==> config.mk <==
export PLATFORM = ihp-sg13g2
export DESIGN_NAME = nibble_bank_loader
export DESIGN_NICKNAME = d
export VERILOG_FILES = /design/src/rtl/nibble_bank_loader.sv
export SDC_FILE = /design/constraint.sdc
export NUM_CORES = 1
export LEC_CHECK = 0
export BUFFER_PORTS_ARGS = -buffer_cell sg13g2_buf_2
export CORE_UTILIZATION = 40
export CTS_BUF_LIST = sg13g2_buf_8
export CTS_CLUSTER_DIAMETER = 40
export DETAILED_ROUTE_END_ITERATION = 8
export PLACE_DENSITY = 0.71
export REMOVE_ABC_BUFFERS = 1
export SLEW_MARGIN = 20
export SYNTH_ARGS = -nofsm -noshare
export SYNTH_HDL_FRONTEND = slang
export SYNTH_SLANG_ARGS = --single-unit
==> constraint.sdc <==
create_clock -name i_sysclk -period 1.1 [get_ports i_sysclk]
set_input_delay 0 -clock i_sysclk [delete_from_list [all_inputs] [get_ports i_sysclk]]
set_output_delay 0 -clock i_sysclk [all_outputs]
set_load 0.03 [all_outputs]
==> src/rtl/nibble_bank_loader.sv <==
// Fills an 8x4 nibble bank from a valid/ready stream or a patch port; bank updates 1 cycle after a beat/patch.
// Backpressure: o_in_ready is high only while filling. Optional checksum: NIBBLE_BANK_CHECKSUM_EN.
module nibble_bank_loader #(
  parameter int NIBBLE_W = 4,
  parameter int DEPTH    = 8
) (
  input  logic                       i_sysclk,
  input  logic                       i_reset,
  input  logic                       i_start,
  input  logic                       i_abort,
  input  logic                       i_in_valid,
  input  logic [NIBBLE_W-1:0]        i_in_data,
  output logic                       o_in_ready,
  input  logic                       i_wr_en,
  input  logic [2:0]                 i_wr_addr,
  input  logic [NIBBLE_W-1:0]        i_wr_data,
  output logic                       o_wr_err,
  output logic [DEPTH*NIBBLE_W-1:0]  o_bank,
  output logic                       o_bank_valid,
  output logic [2:0]                 o_fill_ptr,
  output logic [NIBBLE_W-1:0]        o_checksum
);

  typedef enum logic [1:0] {S_IDLE, S_FILL, S_FULL} state_t;

  state_t                            r_state;
  state_t                            w_state_nxt;
  logic [DEPTH-1:0][NIBBLE_W-1:0]    r_bank;
  logic [2:0]                        r_fill_ptr;
  logic [2:0]                        w_fill_ptr_nxt;
  logic                              r_bank_valid;
  logic                              w_bank_valid_nxt;
  logic                              r_wr_err;
  logic                              w_wr_err_nxt;
  logic                              w_patch;
  logic                              w_beat;

  assign o_in_ready = (r_state == S_FILL);
  assign w_beat     = i_in_valid && o_in_ready;

  always_ff @(posedge i_sysclk or posedge i_reset) begin
    if (i_reset) begin
      r_state <= S_IDLE;
    end else begin
      r_state <= w_state_nxt;
    end
  end

  always_comb begin
    w_state_nxt      = r_state;
    w_fill_ptr_nxt   = r_fill_ptr;
    w_bank_valid_nxt = r_bank_valid;
    w_wr_err_nxt     = 1'b0;
    w_patch          = 1'b0;
    case (r_state)
      S_IDLE: begin
        w_patch = i_wr_en;
        if (i_start) begin
          w_state_nxt      = S_FILL;
          w_fill_ptr_nxt   = 3'd0;
          w_bank_valid_nxt = 1'b0;
        end
      end
      S_FILL: begin
        w_wr_err_nxt = i_wr_en;
        if (w_beat) begin
          if (r_fill_ptr == 3'(DEPTH - 1)) begin
            w_state_nxt      = S_FULL;
            w_fill_ptr_nxt   = 3'd0;
            w_bank_valid_nxt = 1'b1;
          end else begin
            w_fill_ptr_nxt = r_fill_ptr + 3'd1;
          end
        end
        // abort wins over a completing beat: the beat is stored but the bank is not declared valid
        if (i_abort) begin
          w_state_nxt      = S_IDLE;
          w_fill_ptr_nxt   = 3'd0;
          w_bank_valid_nxt = 1'b0;
        end
      end
      S_FULL: begin
        w_patch = i_wr_en;
        if (i_start) begin
          w_state_nxt      = S_FILL;
          w_fill_ptr_nxt   = 3'd0;
          w_bank_valid_nxt = 1'b0;
        end else if (i_abort) begin
          w_state_nxt      = S_IDLE;
          w_bank_valid_nxt = 1'b0;
        end
      end
      default: begin
        w_state_nxt = S_IDLE;
      end
    endcase
  end

  always_ff @(posedge i_sysclk or posedge i_reset) begin
    if (i_reset) begin
      r_bank       <= '0;
      r_fill_ptr   <= 3'd0;
      r_bank_valid <= 1'b0;
      r_wr_err     <= 1'b0;
    end else begin
      r_fill_ptr   <= w_fill_ptr_nxt;
      r_bank_valid <= w_bank_valid_nxt;
      r_wr_err     <= w_wr_err_nxt;
      if (w_beat) begin
        r_bank[r_fill_ptr] <= i_in_data;
      end else if (w_patch) begin
        r_bank[i_wr_addr] <= i_wr_data;
      end
    end
  end

  assign o_bank       = r_bank;
  assign o_bank_valid = r_bank_valid;
  assign o_fill_ptr   = r_fill_ptr;
  assign o_wr_err     = r_wr_err;

`ifdef NIBBLE_BANK_CHECKSUM_EN
  logic [NIBBLE_W-1:0] w_sum;
  logic [NIBBLE_W-1:0] r_checksum;

  always_comb begin
    w_sum = '0;
    for (int k = 0; k < DEPTH; k++) begin
      w_sum = w_sum + r_bank[k];
    end
  end

  // trails the bank by one cycle, so it settles one cycle after any write
  always_ff @(posedge i_sysclk or posedge i_reset) begin
    if (i_reset) begin
      r_checksum <= '0;
    end else begin
      r_checksum <= w_sum;
    end
  end

  assign o_checksum = r_checksum;
`else
  assign o_checksum = '0;
`endif

endmodule

# Word level (Yosys, flattened, before mapping)
# Index checks and enable logic that the tools add are counted.
# word_totals
regBits	39
in_bits	17
out_inout_bits	42
word_cells	65
# classes
addsub	1
order_cmp	4
n_eq_ne	8
mux	29
reduce_logical	11
# ops
op	n
$bwmux 32	2
$mux 32	2
$demux 4 s3	2
$mux 2	6
$mux 3	4
$lt 3x4->1 const B	2
$mux 1	8
$mux 4	2
$ge 3x1->1 const B	2
$ne 3x2->1 const B	2
$pmux 2 s3	1
$pmux 3 s2	1
$reduce_and 5->1	1
$reduce_and 4->1	1
$reduce_bool 2->1	2
$add 3x1->3 const B	1
$eq 3x3->1 const B	1
$logic_and 1x1->1	3
$ne 3x3->1 const B	1
$pmux 1 s3	1
$reduce_and 3->1	1
$reduce_bool 3->1	1
$eq 2x1->1 const B	1
$eq 2x2->1 const B	1
other kinds (4)	4

# Logic depth before layout (Yosys ltp)
# Gate-level depths: netlist of run 1.
# depth
depth_word	7
ltp_mapped	7
depth_no_buf	6

# Worst setup path after synthesis of run 1
# OpenSTA, ideal clock, no wires.
# synth_timing
path_kind	register to register
startpoint	register r_fill_ptr[1], in the netlist o_fill_ptr[1]
endpoint	register r_bank (netlist bit o_bank[25])
setup_time_ns	0.122
arrival_time_ns	1.006
required_ns	0.978
setup_slack_ns	-0.027
path_stages_with_launch	7
n_path_buf	1
period_less_slack_ns	1.127
path_cell_list	dfrbpq_1 > buf_2 > inv_1 > nor4_2 > nor2_1 > a22oi_1 > nand2_1
# synth_via
elab_chain_len	6
elab_cells_between_ends	7
classes_between	order compare (2); mux (4); reduce/logical (1)
# synth_lines
element	line_no	source
start, declared	29	logic [2:0] r_fill_ptr;
start signal, assigned	106	r_fill_ptr <= w_fill_ptr_nxt;
$lt 3x4->1 (implied by the code) or $ge 3x1->1 (tied branches)	110	r_bank[r_fill_ptr] <= i_in_data;
$logic_and 1x1->1 (implied by the code)	110	
$mux 4 (implied by the code)	110	
$demux 4 s3 *	110	
$bwmux 32 *	110	
$mux 32 *	109	if (w_beat) begin
end signal, assigned by index	110	
end signal, assigned by index	112	r_bank[i_wr_addr] <= i_wr_data;
end, declared	28	logic [DEPTH-1:0][NIBBLE_W-1:0] r_bank;
# Mark *: on every way between the ends. The rest lies on a longest branch, timed or not.
# A chain may end at the register's enable or synchronous reset.

# Worst setup path in the final report of run 1
# layout_timing
startpoint	register r_state[1]
endpoint	register r_bank (netlist bit o_bank[2])
# layout_via
elab_chain_len	4
elab_cells_between_ends	8
classes_between	eq/ne (2); mux (2); reduce/logical (4)
# layout_lines
element	line_no	source
start, declared	26	state_t r_state;
start signal, assigned	45	r_state <= w_state_nxt;
$eq 2x2->1 or $logic_not 2->1 (tied branches)	55	case (r_state)
$reduce_or 2->1 (no line)	--	
$mux 1	55	
$reduce_bool 2->1 (no line)	--	
# Parallel ways exist; a longest one is shown, timed or not.

==> results of run 1 <==
## worst max-delay path, cell delays in order, from the launching register on
cell      delay (ns)
dfrbpq_2        0.18
nand2b_2        0.14
buf_2           0.11
nor4_2          0.17
o21ai_1         0.12
buf_2           0.12
o21ai_1         0.10
## area by class of cell
type | instances | area share
repair buffers | 96 | 0.186
clock buffers | 9 | 0.0459
multi-input cells | 155 | 0.340
clock inverters | 1 | 0.00118
inverters | 6 | 0.00706
tie cells | 4 | 0.00628
flip-flops and latches | 39 | 0.414
## power breakdown
part | internal [mW] | switching [mW] | total [mW]
Clock | 0.602 | 0.352 | 0.954
Combinational | 0.618 | 1.13 | 1.75
Sequential | 2.69 | 0.207 | 2.90
Total | 3.91 | 1.69 | 5.60
## synth_stat cells, types with 5 or more instances
cell type / instances / area, um2
o21ai_1: 42 / 381
dfrbpq_1: 39 / 1910
a22oi_1: 32 / 347
nor2_1: 14 / 102
nand2_1: 12 / 87.1
a21oi_1: 10 / 90.7
and2_1: 6 / 54.4
inv_1: 6 / 32.7
nand2b_1: 6 / 54.4
nand3_1: 6 / 54.4
buf_1: 5 / 36.3
nor2b_1: 5 / 45.4
## metal layers
metal / vias to the layer above / share of wire
Metal1: 1002 / -
Metal2: 906 / 0.50
Metal3: 52 / 0.47
Metal4: 0 / 0.031
Metal5: - / 0
## cell families after synthesis
kind of cell    after synthesis  share of synthesized area
other cells                   1                    0.00200
simple gates                 68                      0.187
buf+inv                      16                     0.0485
compound gates               87                      0.236
flops                        39                      0.526
## sequential cells by signal, summed over array words and instances, names as in the netlist
signal / cells
o_bank: 32
o_bank_valid: 1
o_fill_ptr: 3
o_wr_err: 1
r_state: 2
## timing repair
action	CTS	global route
gates resized for setup	0	11
hold endpoints to repair	1	0
hold buffers	1	0
setup buffers	0	7
endpoints found under the setup margin	0	34
## path summary, 6_finish.rpt
check,startpoint,slack [ns],to,cells past startpoint
setup reg to reg,r_state[1],0.04,o_bank[2],6
hold reg to reg,o_bank[26],0.31,o_bank[26],2
max in group asynchronous,i_reset,0.61,o_bank[24],3
min in group asynchronous,i_reset,0.23,r_state[1],2
setup / recovery,r_state[1],0.04,o_bank[2],6
hold / removal,i_wr_data[2],0.04,o_bank[30],3
==> results.ini, run 1 <==
[placed_design]
hpwl_um = 6580
globalplace.congestion = 0.541
placed_cell_area_um2 = 4280
io_buffers = 54
detailedPlace.worstSlack_ns = 0.0633
placed_cells = 292

[global_routing]
use_metal3 = 0.110
grt-ovfl-total = 0
grt_max_degree = 9
top_usage_layer = Metal2
gr-usage-metal2 = 0.164
grt_pass1_vias = 2002
metal4_usage = 0
antenna_found_initial = 0
grt_util_all_layers = 0.0669
grt_pass1_wl_um = 12700

[finish]
synthToLayoutAreaGrowth_pct = 27.3
final_cells = 310
drive_gt1_frac = 0.306
nNetsFinal = 328
mostFrequentLayoutCell = buf_2
utilization = 0.539
design_area_um2 = 4620
mostFrequentLayoutCells = buf_2 (63), o21ai_1 (42), dfrbpq_1 (38)
seqCellArea_um2 = 1910
antenna-diode-count = 0
multi_input_area_um2 = 1570
fill_cells = 488

[clocking]
clkTransAtPathRegs_ns = 0.03
cts_tree = built
cts.sinks = 39
cts-buffers-inserted = 9
cts_root_buffer = buf_8
clock_latency_ns = 0.17
htreeDepth = 3
cts_buffer_depth = 2

[setup_path]
cp.arrival_ns = 1.10
cp.required_ns = 1.14
critPathCaptureType = flop
critPathLaunchType = flop
path_class = flop to flop
cp_max_fo = 5

[logic_synthesis]
netlist_area_um2 = 3630
avgSynthCellArea_um2 = 17.2
yosys_warnings = 1
dominantRegCellSynth = dfrbpq_1
ys_seq_elements = 39
synthCells = 211
synth_seq_area_share = 0.526
synth.distinct_cells = 27

[sta]
worst_slew_pin_slew_ns = 0.247
post-route-period-util = 0.967
hold_violations = 0
setup_violations = 0
fin_crit_ns = 1.06
maxSlewViolCount = 0
relSlewSlack = 0.901
drv_fanout = 0
finalWorstSetupSlack_ns = 0.0363
fmax_ghz = 0.940
rsz0062_at_grt = yes
holdWs_ns = 0.0367
finalSetupTns_ns = 0
skew_ns = 0.00207

[flow_run]
maxCapViolations = 0

[run_status]
status = complete, no violations

[detailed_routing]
wl_metal4_um = 254
vias_per_cell = 6.32
wl_per_cell_um = 26.7
drt_iter0_drc = 78
drc = 0
wirelength_um = 8260
vias = 1960
drt_pass1_iterations = 4
wl_metal2_um = 4160
dr_wl_metal3_um = 3850
ant_nets = 0

[pwr]
powerDensity_nw_per_um2 = 1210
ir_drop_mv = 12.2
total_power_mw = 5.60
p_leak_nw = 273

[floorplan]
ioPinCount = 59
rows = 24
well_tap_count = 0
start_util = 0.423
dieWidth_um = 130
coreArea_um2 = 8580
die_area_um2 = 17000
die_h_um = 130

[worst_hold_path]
hold_class = primary input to flop

(Power assumes the default switching activity.)
==> run 2: changes to the inputs <==
--- a/config.mk
+++ b/config.mk
@@ -7,7 +7,7 @@
 export LEC_CHECK = 0
 export BUFFER_PORTS_ARGS = -buffer_cell sg13g2_buf_2
 export CORE_UTILIZATION = 40
-export CTS_BUF_LIST = sg13g2_buf_8
+export CTS_BUF_LIST = sg13g2_buf_2 sg13g2_buf_4 sg13g2_buf_8
 export CTS_CLUSTER_DIAMETER = 40
 export DETAILED_ROUTE_END_ITERATION = 8
 export PLACE_DENSITY = 0.71
==> run 2 against run 1 <==
  * First-iteration DRC count increased by 77%
  * Sequential share of layout area shrank 0.13 points
  * Critical path depth did not move
  * Global-route usage is 0.053 points higher
  * Hold slack gained 0.0013 ns
  * Critical endpoint is now o_bank[17]
  * Largest power group unchanged
==> results.ini, run 2 (synthesis gave the netlist of run 1 again) <==
[run_status]
status = complete, no violations

[floorplan]
coreArea_um2 = 8580  ; unchanged
rows = 24  ; unchanged
die_area_um2 = 17000  ; unchanged
die_h_um = 130  ; unchanged
well_tap_count = 0  ; unchanged
ioPinCount = 59  ; unchanged
start_util = 0.423  ; unchanged
dieWidth_um = 130  ; unchanged

[global_routing]
grt-ovfl-total = 0  ; unchanged
grt_max_degree = 9  ; unchanged
grt_pass1_wl_um = 12700  ; +0.51%
grt_util_all_layers = 0.0674  ; +0.000531
antenna_found_initial = 0  ; unchanged
grt_pass1_vias = 2001  ; -0.050%

[sta]
drv_fanout = 0  ; unchanged
relSlewSlack = 0.907  ; +0.00584
post-route-period-util = 0.946  ; -0.0205
hold_violations = 0  ; unchanged
fmax_ghz = 0.960  ; +2.2%
setup_violations = 0  ; unchanged
skew_ns = 0.00382  ; +0.00175 ns
worst_slew_pin_slew_ns = 0.233  ; -0.0147 ns
holdWs_ns = 0.0380  ; +0.00129 ns
maxSlewViolCount = 0  ; unchanged
finalWorstSetupSlack_ns = 0.0589  ; +0.0225 ns
fin_crit_ns = 1.04  ; -0.0225 ns

[pwr]
swShare = 0.311  ; +0.00980
powerDensity_nw_per_um2 = 1140  ; -5.8%
p_clk_frac = 0.114  ; -0.056
p_switching_mw = 1.65  ; -2.4%
combPwrFrac = 0.339  ; +0.027
p_leak_nw = 272  ; -0.27%
power.internal_mw = 3.65  ; -6.8%
ir_drop_mv = 11.2  ; -8.2%
seq_power_share = 0.546  ; +0.028

[setup_path]
cp_max_fo = 6  ; +1
critPathLaunchType = flop
critPathCaptureType = flop
cp.required_ns = 1.21  ; +0.07 ns
cp.arrival_ns = 1.15  ; +0.05 ns
path_class = flop to flop

[flow_run]
maxCapViolations = 0  ; unchanged

[placed_design]
io_buffers = 54  ; unchanged
globalplace.congestion = 0.541  ; unchanged
detailedPlace.worstSlack_ns = 0.0633  ; unchanged
hpwl_um = 6580  ; unchanged

[detailed_routing]
drt_iter0_drc = 138  ; +77%
dr_wl_metal3_um = 3830  ; -0.34%
wl_metal2_um = 4320  ; +3.8%
drt_pass1_iterations = 4  ; unchanged
ant_nets = 0  ; unchanged
vias_per_cell = 6.22  ; -1.6%
wl_per_cell_um = 26.7  ; +0.35%
drc = 0  ; unchanged
wirelength_um = 8370  ; +1.3%
highest_layer = Metal5
wl_metal4_um = 212  ; -17%
vias = 1947  ; -0.66%

[clocking]
clock_latency_ns = 0.23  ; +0.06 ns
clkTransAtPathRegs_ns = 0.04  ; about the same
htreeDepth = 3  ; unchanged
cts.sinks = 39  ; unchanged
cts_tree = built
cts_root_buffer = buf_4
cts-buffers-inserted = 9  ; unchanged
cts_buffer_depth = 2  ; unchanged

[finish]
antenna-diode-count = 0  ; unchanged
largest_register_ffs = 32  ; unchanged
mostFrequentLayoutCells = buf_2 (62), o21ai_1 (42), dfrbpq_1 (38)
fill_cells = 486  ; -0.41%
seqCellArea_um2 = 1910  ; unchanged
multi_input_area_um2 = 1570  ; -0.23%
drive_gt1_frac = 0.310  ; +0.00345
nNetsFinal = 331  ; +0.91%
mostFrequentLayoutCell = buf_2
synthToLayoutAreaGrowth_pct = 27.7

[worst_hold_path]
hold_class = primary input to flop

==> run 2: layout make-up <==
cell class | instances | share of cell area
flip-flops and latches | 39 | 0.412
multi-input cells | 155 | 0.338
repair buffers | 99 | 0.206
clock buffers | 9 | 0.0282
inverters | 6 | 0.00743
tie cells | 4 | 0.00626
clock inverters | 1 | 0.00117
==> run 2: metrics by stage <==
| stage | total power, mW | instances | util | TNS, ns | cell area [um2] |
|---|---|---|---|---|---|
| 2_1_floorplan | 3.89 | 204 | - | -0.541 | 3510 |
| 3_3_place_gp | 4.61 | 292 | 0.499 | 0 | 4280 |
| 3_5_place_dp | 4.63 | 292 | 0.499 | 0 | 4280 |
| 5_1_grt | 5.57 | 313 | 0.541 | -0.221 | 4640 |
| 4_1_cts | 5.23 | 305 | 0.520 | 0 | 4460 |
| 6_report | 5.29 | 313 | 0.541 | 0 | 4640 |
==> run 2: worst paths after layout <==
check                             start          to  slack [ns]  cells past startpoint
setup / recovery             r_state[0]  o_bank[17]        0.06                      6
hold / removal             i_in_data[2]  o_bank[26]        0.04                      3
setup reg to reg             r_state[0]  o_bank[17]        0.06                      6
hold reg to reg              o_bank[26]  o_bank[26]        0.32                      2
max in group asynchronous       i_reset  o_bank[24]        0.67                      3
min in group asynchronous       i_reset  r_state[1]        0.17                      2
==> run 2: repair_timing <==
| item | CTS | global route |
|---|---|---|
| endpoints found under the hold margin | 3 | 4 |
| setup buffers | 0 | 5 |
| hold buffers | 3 | 3 |
| endpoints found under the setup margin | 0 | 34 |
| gates resized for setup | 0 | 13 |
==> run 2: power by group through the flow <==
stage | clock network, mW | registers [mW] | logic [mW]
after floorplan | 0 | 3.40 | 0.498
after global placement | 0 | 2.91 | 1.69
after detailed placement | 0 | 2.92 | 1.71
after CTS | 0.612 | 2.90 | 1.72
after global routing | 0.673 | 2.94 | 1.95
final | 0.606 | 2.89 | 1.80
==> run 2: layer usage <==
layer	GRT usage	vias up
Metal1	-	1009
Metal5	0	-
Metal4	0.00219	2
Metal3	0.110	45
Metal2	0.164	891
==> run 2: critical path, stage by stage, from the launching register on <==
cell      delay, ns
dfrbpq_1       0.21
buf_1          0.15
nand3b_1       0.13
buf_4          0.11
nand2_1        0.08
buf_1          0.15
o21ai_1        0.09
==> run 3: changes to the inputs <==
--- a/config.mk
+++ b/config.mk
@@ -5,12 +5,13 @@
 export SDC_FILE = /design/constraint.sdc
 export NUM_CORES = 1
 export LEC_CHECK = 0
+export ABC_AREA = 1
 export BUFFER_PORTS_ARGS = -buffer_cell sg13g2_buf_2
-export CORE_UTILIZATION = 40
+export CORE_UTILIZATION = 44
 export CTS_BUF_LIST = sg13g2_buf_2 sg13g2_buf_4 sg13g2_buf_8
 export CTS_CLUSTER_DIAMETER = 40
 export DETAILED_ROUTE_END_ITERATION = 8
-export PLACE_DENSITY = 0.71
+export PLACE_DENSITY = 0.76
 export REMOVE_ABC_BUFFERS = 1
 export SLEW_MARGIN = 20
 export SYNTH_ARGS = -nofsm -noshare
==> run 3 against run 2 <==
  * Via count is 19% higher
  * Power down 1.2%
  * Register-to-register slack hardly changed
  * Hold slack got worse by 0.010 ns
  * Sequential share of layout area decreased by 3.2 points
==> results.ini, run 3 <==
[floorplan]
die_area_um2 = 17200  ; +1.6%
rows = 25  ; +4.2%
coreArea_um2 = 9070  ; +5.8%
ioPinCount = 59  ; unchanged
start_util = 0.450  ; +0.0266
dieWidth_um = 131  ; +0.79%
die_h_um = 131  ; +0.79%
well_tap_count = 0  ; unchanged

[pwr]
total_power_mw = 5.23  ; -1.2%
seq_power_share = 0.537  ; -0.009
p_switching_mw = 1.67  ; +1.4%
swShare = 0.319  ; +0.00826
p_leak_nw = 275  ; +1.1%
p_clk_frac = 0.118  ; +0.004
powerDensity_nw_per_um2 = 1040  ; -8.9%
combPwrFrac = 0.345  ; +0.006
power.internal_mw = 3.56  ; -2.4%
ir_drop_mv = 9.92  ; -12%

[global_routing]
grt_pass1_vias = 2353  ; +18%
grt-ovfl-total = 0  ; unchanged
grt_util_all_layers = 0.0726  ; +0.00525
grt_max_degree = 9  ; unchanged
antenna_found_initial = 0  ; unchanged
grt_pass1_wl_um = 14000  ; +10%

[clocking]
cts_tree = built
cts_buffer_depth = 2  ; unchanged
cts_root_buffer = buf_4
cts-buffers-inserted = 9  ; unchanged
cts.sinks = 39  ; unchanged
clock_latency_ns = 0.23  ; about the same
htreeDepth = 3  ; unchanged
clkTransAtPathRegs_ns = 0.04  ; about the same

[setup_path]
critPathCaptureType = flop
critPathLaunchType = flop
cp.arrival_ns = 1.15  ; about the same
r2r_cells = 9  ; +3
path_class = flop to flop
cp_max_fo = 5  ; -1
cp.required_ns = 1.21  ; about the same

[logic_synthesis]
yosysMostFrequentCell = nand2_1
synth_comb_area_leader = simple AND/OR/NAND/NOR gates
avgSynthCellArea_um2 = 13.8  ; -20%
synth.distinct_cells = 26  ; -3.7%
synthCells = 296  ; +40%
ys_top_cells_by_area = dfrbpq_1 (47%), nand2_1 (20%), nand3_1 (7.3%)
synth_commonest_cells = nand2_1 (110), dfrbpq_1 (39), nand3_1 (33), nand4_1 (19), inv_1 (18)
synth-xor-area-share = 0  ; unchanged
synth_mux_area_frac = 0  ; unchanged
yosys_warnings = 1  ; unchanged
synth_seq_area_share = 0.468  ; -0.0581
netlist_area_um2 = 4080  ; +12%
ys_seq_elements = 39  ; unchanged
yosysTopAreaCell = dfrbpq_1
dominantRegCellSynth = dfrbpq_1
yosys.area_share.simple = 0.413  ; +0.226
synth_top_area_share = 0.468  ; -0.0581
synth_compound_area_frac = 0.0475  ; -0.188

[finish]
mostFrequentLayoutCells = nand2_1 (110), buf_2 (64), dfrbpq_1 (37)
largest_register_ffs = 32  ; unchanged
mostFrequentLayoutCell = nand2_1
seqCellArea_um2 = 1910  ; about the same
antenna-diode-count = 0  ; unchanged
nNetsFinal = 413  ; +25%
drive_gt1_frac = 0.261  ; -0.0491
final_cells = 395  ; +26%
multi_input_area_um2 = 1890  ; +20%
fill_cells = 529  ; +8.8%
synthToLayoutAreaGrowth_pct = 23.2

[sta]
maxSlewViolCount = 0  ; unchanged
skew_ns = 0.00389  ; +0.0000667 ns
post-route-period-util = 0.946  ; about the same
fmax_ghz = 0.961  ; about the same
worst_slew_pin_slew_ns = 0.328  ; +0.0951 ns
drv_fanout = 0  ; unchanged
rsz0062_at_grt = yes
setup_violations = 0  ; unchanged
fin_crit_ns = 1.04  ; -0.000875 ns
finalWorstSetupSlack_ns = 0.0597  ; +0.000875 ns
hold_violations = 0  ; unchanged
relSlewSlack = 0.869  ; -0.0379

[placed_design]
globalplace.congestion = 0.493  ; -8.7%
detailedPlace.worstSlack_ns = 0.0535  ; -0.00987 ns
placed_cells = 373  ; +28%
io_buffers = 54  ; unchanged
hpwl_um = 7060  ; +7.3%

[run_status]
status = complete, no violations

[detailed_routing]
drc = 0  ; unchanged
vias = 2310  ; +19%
wirelength_um = 8850  ; +5.7%
drt_iter0_drc = 127  ; -8.0%
drt_pass1_iterations = 4  ; unchanged
wl_per_cell_um = 22.4  ; -16%
ant_nets = 0  ; unchanged
vias_per_cell = 5.85  ; -6.0%

[worst_hold_path]
hold_class = primary input to flop
worstHoldPathCells = 3  ; unchanged

[flow_run]
maxCapViolations = 0  ; unchanged

run 3: critical path, stage by stage, from the launching register on:
cell      delay, ns
dfrbpq_2       0.21
buf_1          0.09
inv_1          0.05
nor3_2         0.15
buf_1          0.12
nand2_1        0.07
nand2_1        0.07
nor2_1         0.05
nand2_1        0.05
nand2_1        0.06
run 3: worst paths after layout:
path | startpoint | to | slack, ns
max reg2reg | r_state[0] | o_bank_valid | 0.06
min in group asynchronous | i_reset | o_bank[30] | 0.12
max in group asynchronous | i_reset | o_bank[10] | 0.67
max | r_state[0] | o_bank_valid | 0.06
min | i_wr_data[3] | o_bank[7] | 0.03
min reg2reg | o_bank[4] | o_bank[4] | 0.29
run 3: kinds of logic (layout without fill, tap and decap cells):
logic type             count (synthesis)  after routing
and+or+nand+nor                      201            201
other                                  1              4
AOI/OAI and AO/OA                     19             19
buffers and inverters                 36            132
DFF                                   39             39
run 3: per-stage QoR:
step / hold WS (ns) / util / area [um2] / setup TNS (ns)
detailed placement: 0.173 / 0.519 / 4710 / 0
finish: 0.0277 / 0.554 / 5030 / 0
floorplan: 0.0888 / - / 3990 / -18.80
global route: 0.0130 / 0.554 / 5030 / -0.102
global placement: 0.164 / 0.519 / 4710 / 0
CTS: 0.00964 / 0.545 / 4940 / 0
run 3: layout make-up:
type                    count  area share
flip-flops and latches     39       0.381
inverters                  26      0.0332
clock inverters             1     0.00108
repair buffers             96       0.179
multi-input cells         220       0.375
tie cells                   4     0.00577
clock buffers               9      0.0260
run 3: power groups by stage:
stage                     clock network [mW]  logic (mW)  registers (mW)
after floorplan                            0       0.646            3.24
after global placement                     0        1.73            2.82
after detailed placement                   0        1.75            2.83
after CTS                              0.641        1.77            2.81
after global routing                   0.695        1.98            2.85
final                                  0.618        1.80            2.81
run 3: metal layers:
metal / GRT usage / vias up / wire length [um]
Metal5: 0 / - / 34
Metal4: 0.00137 / 3 / 442
Metal3: 0.114 / 70 / 3930
Metal2: 0.184 / 1047 / 4440
Metal1: - / 1190 / -
run 3: timing repair:
item	CTS	global route
resized for setup	0	12
endpoints found under the hold margin	8	1
setup endpoints to repair	0	32
hold buffers	6	1
setup buffers	0	5
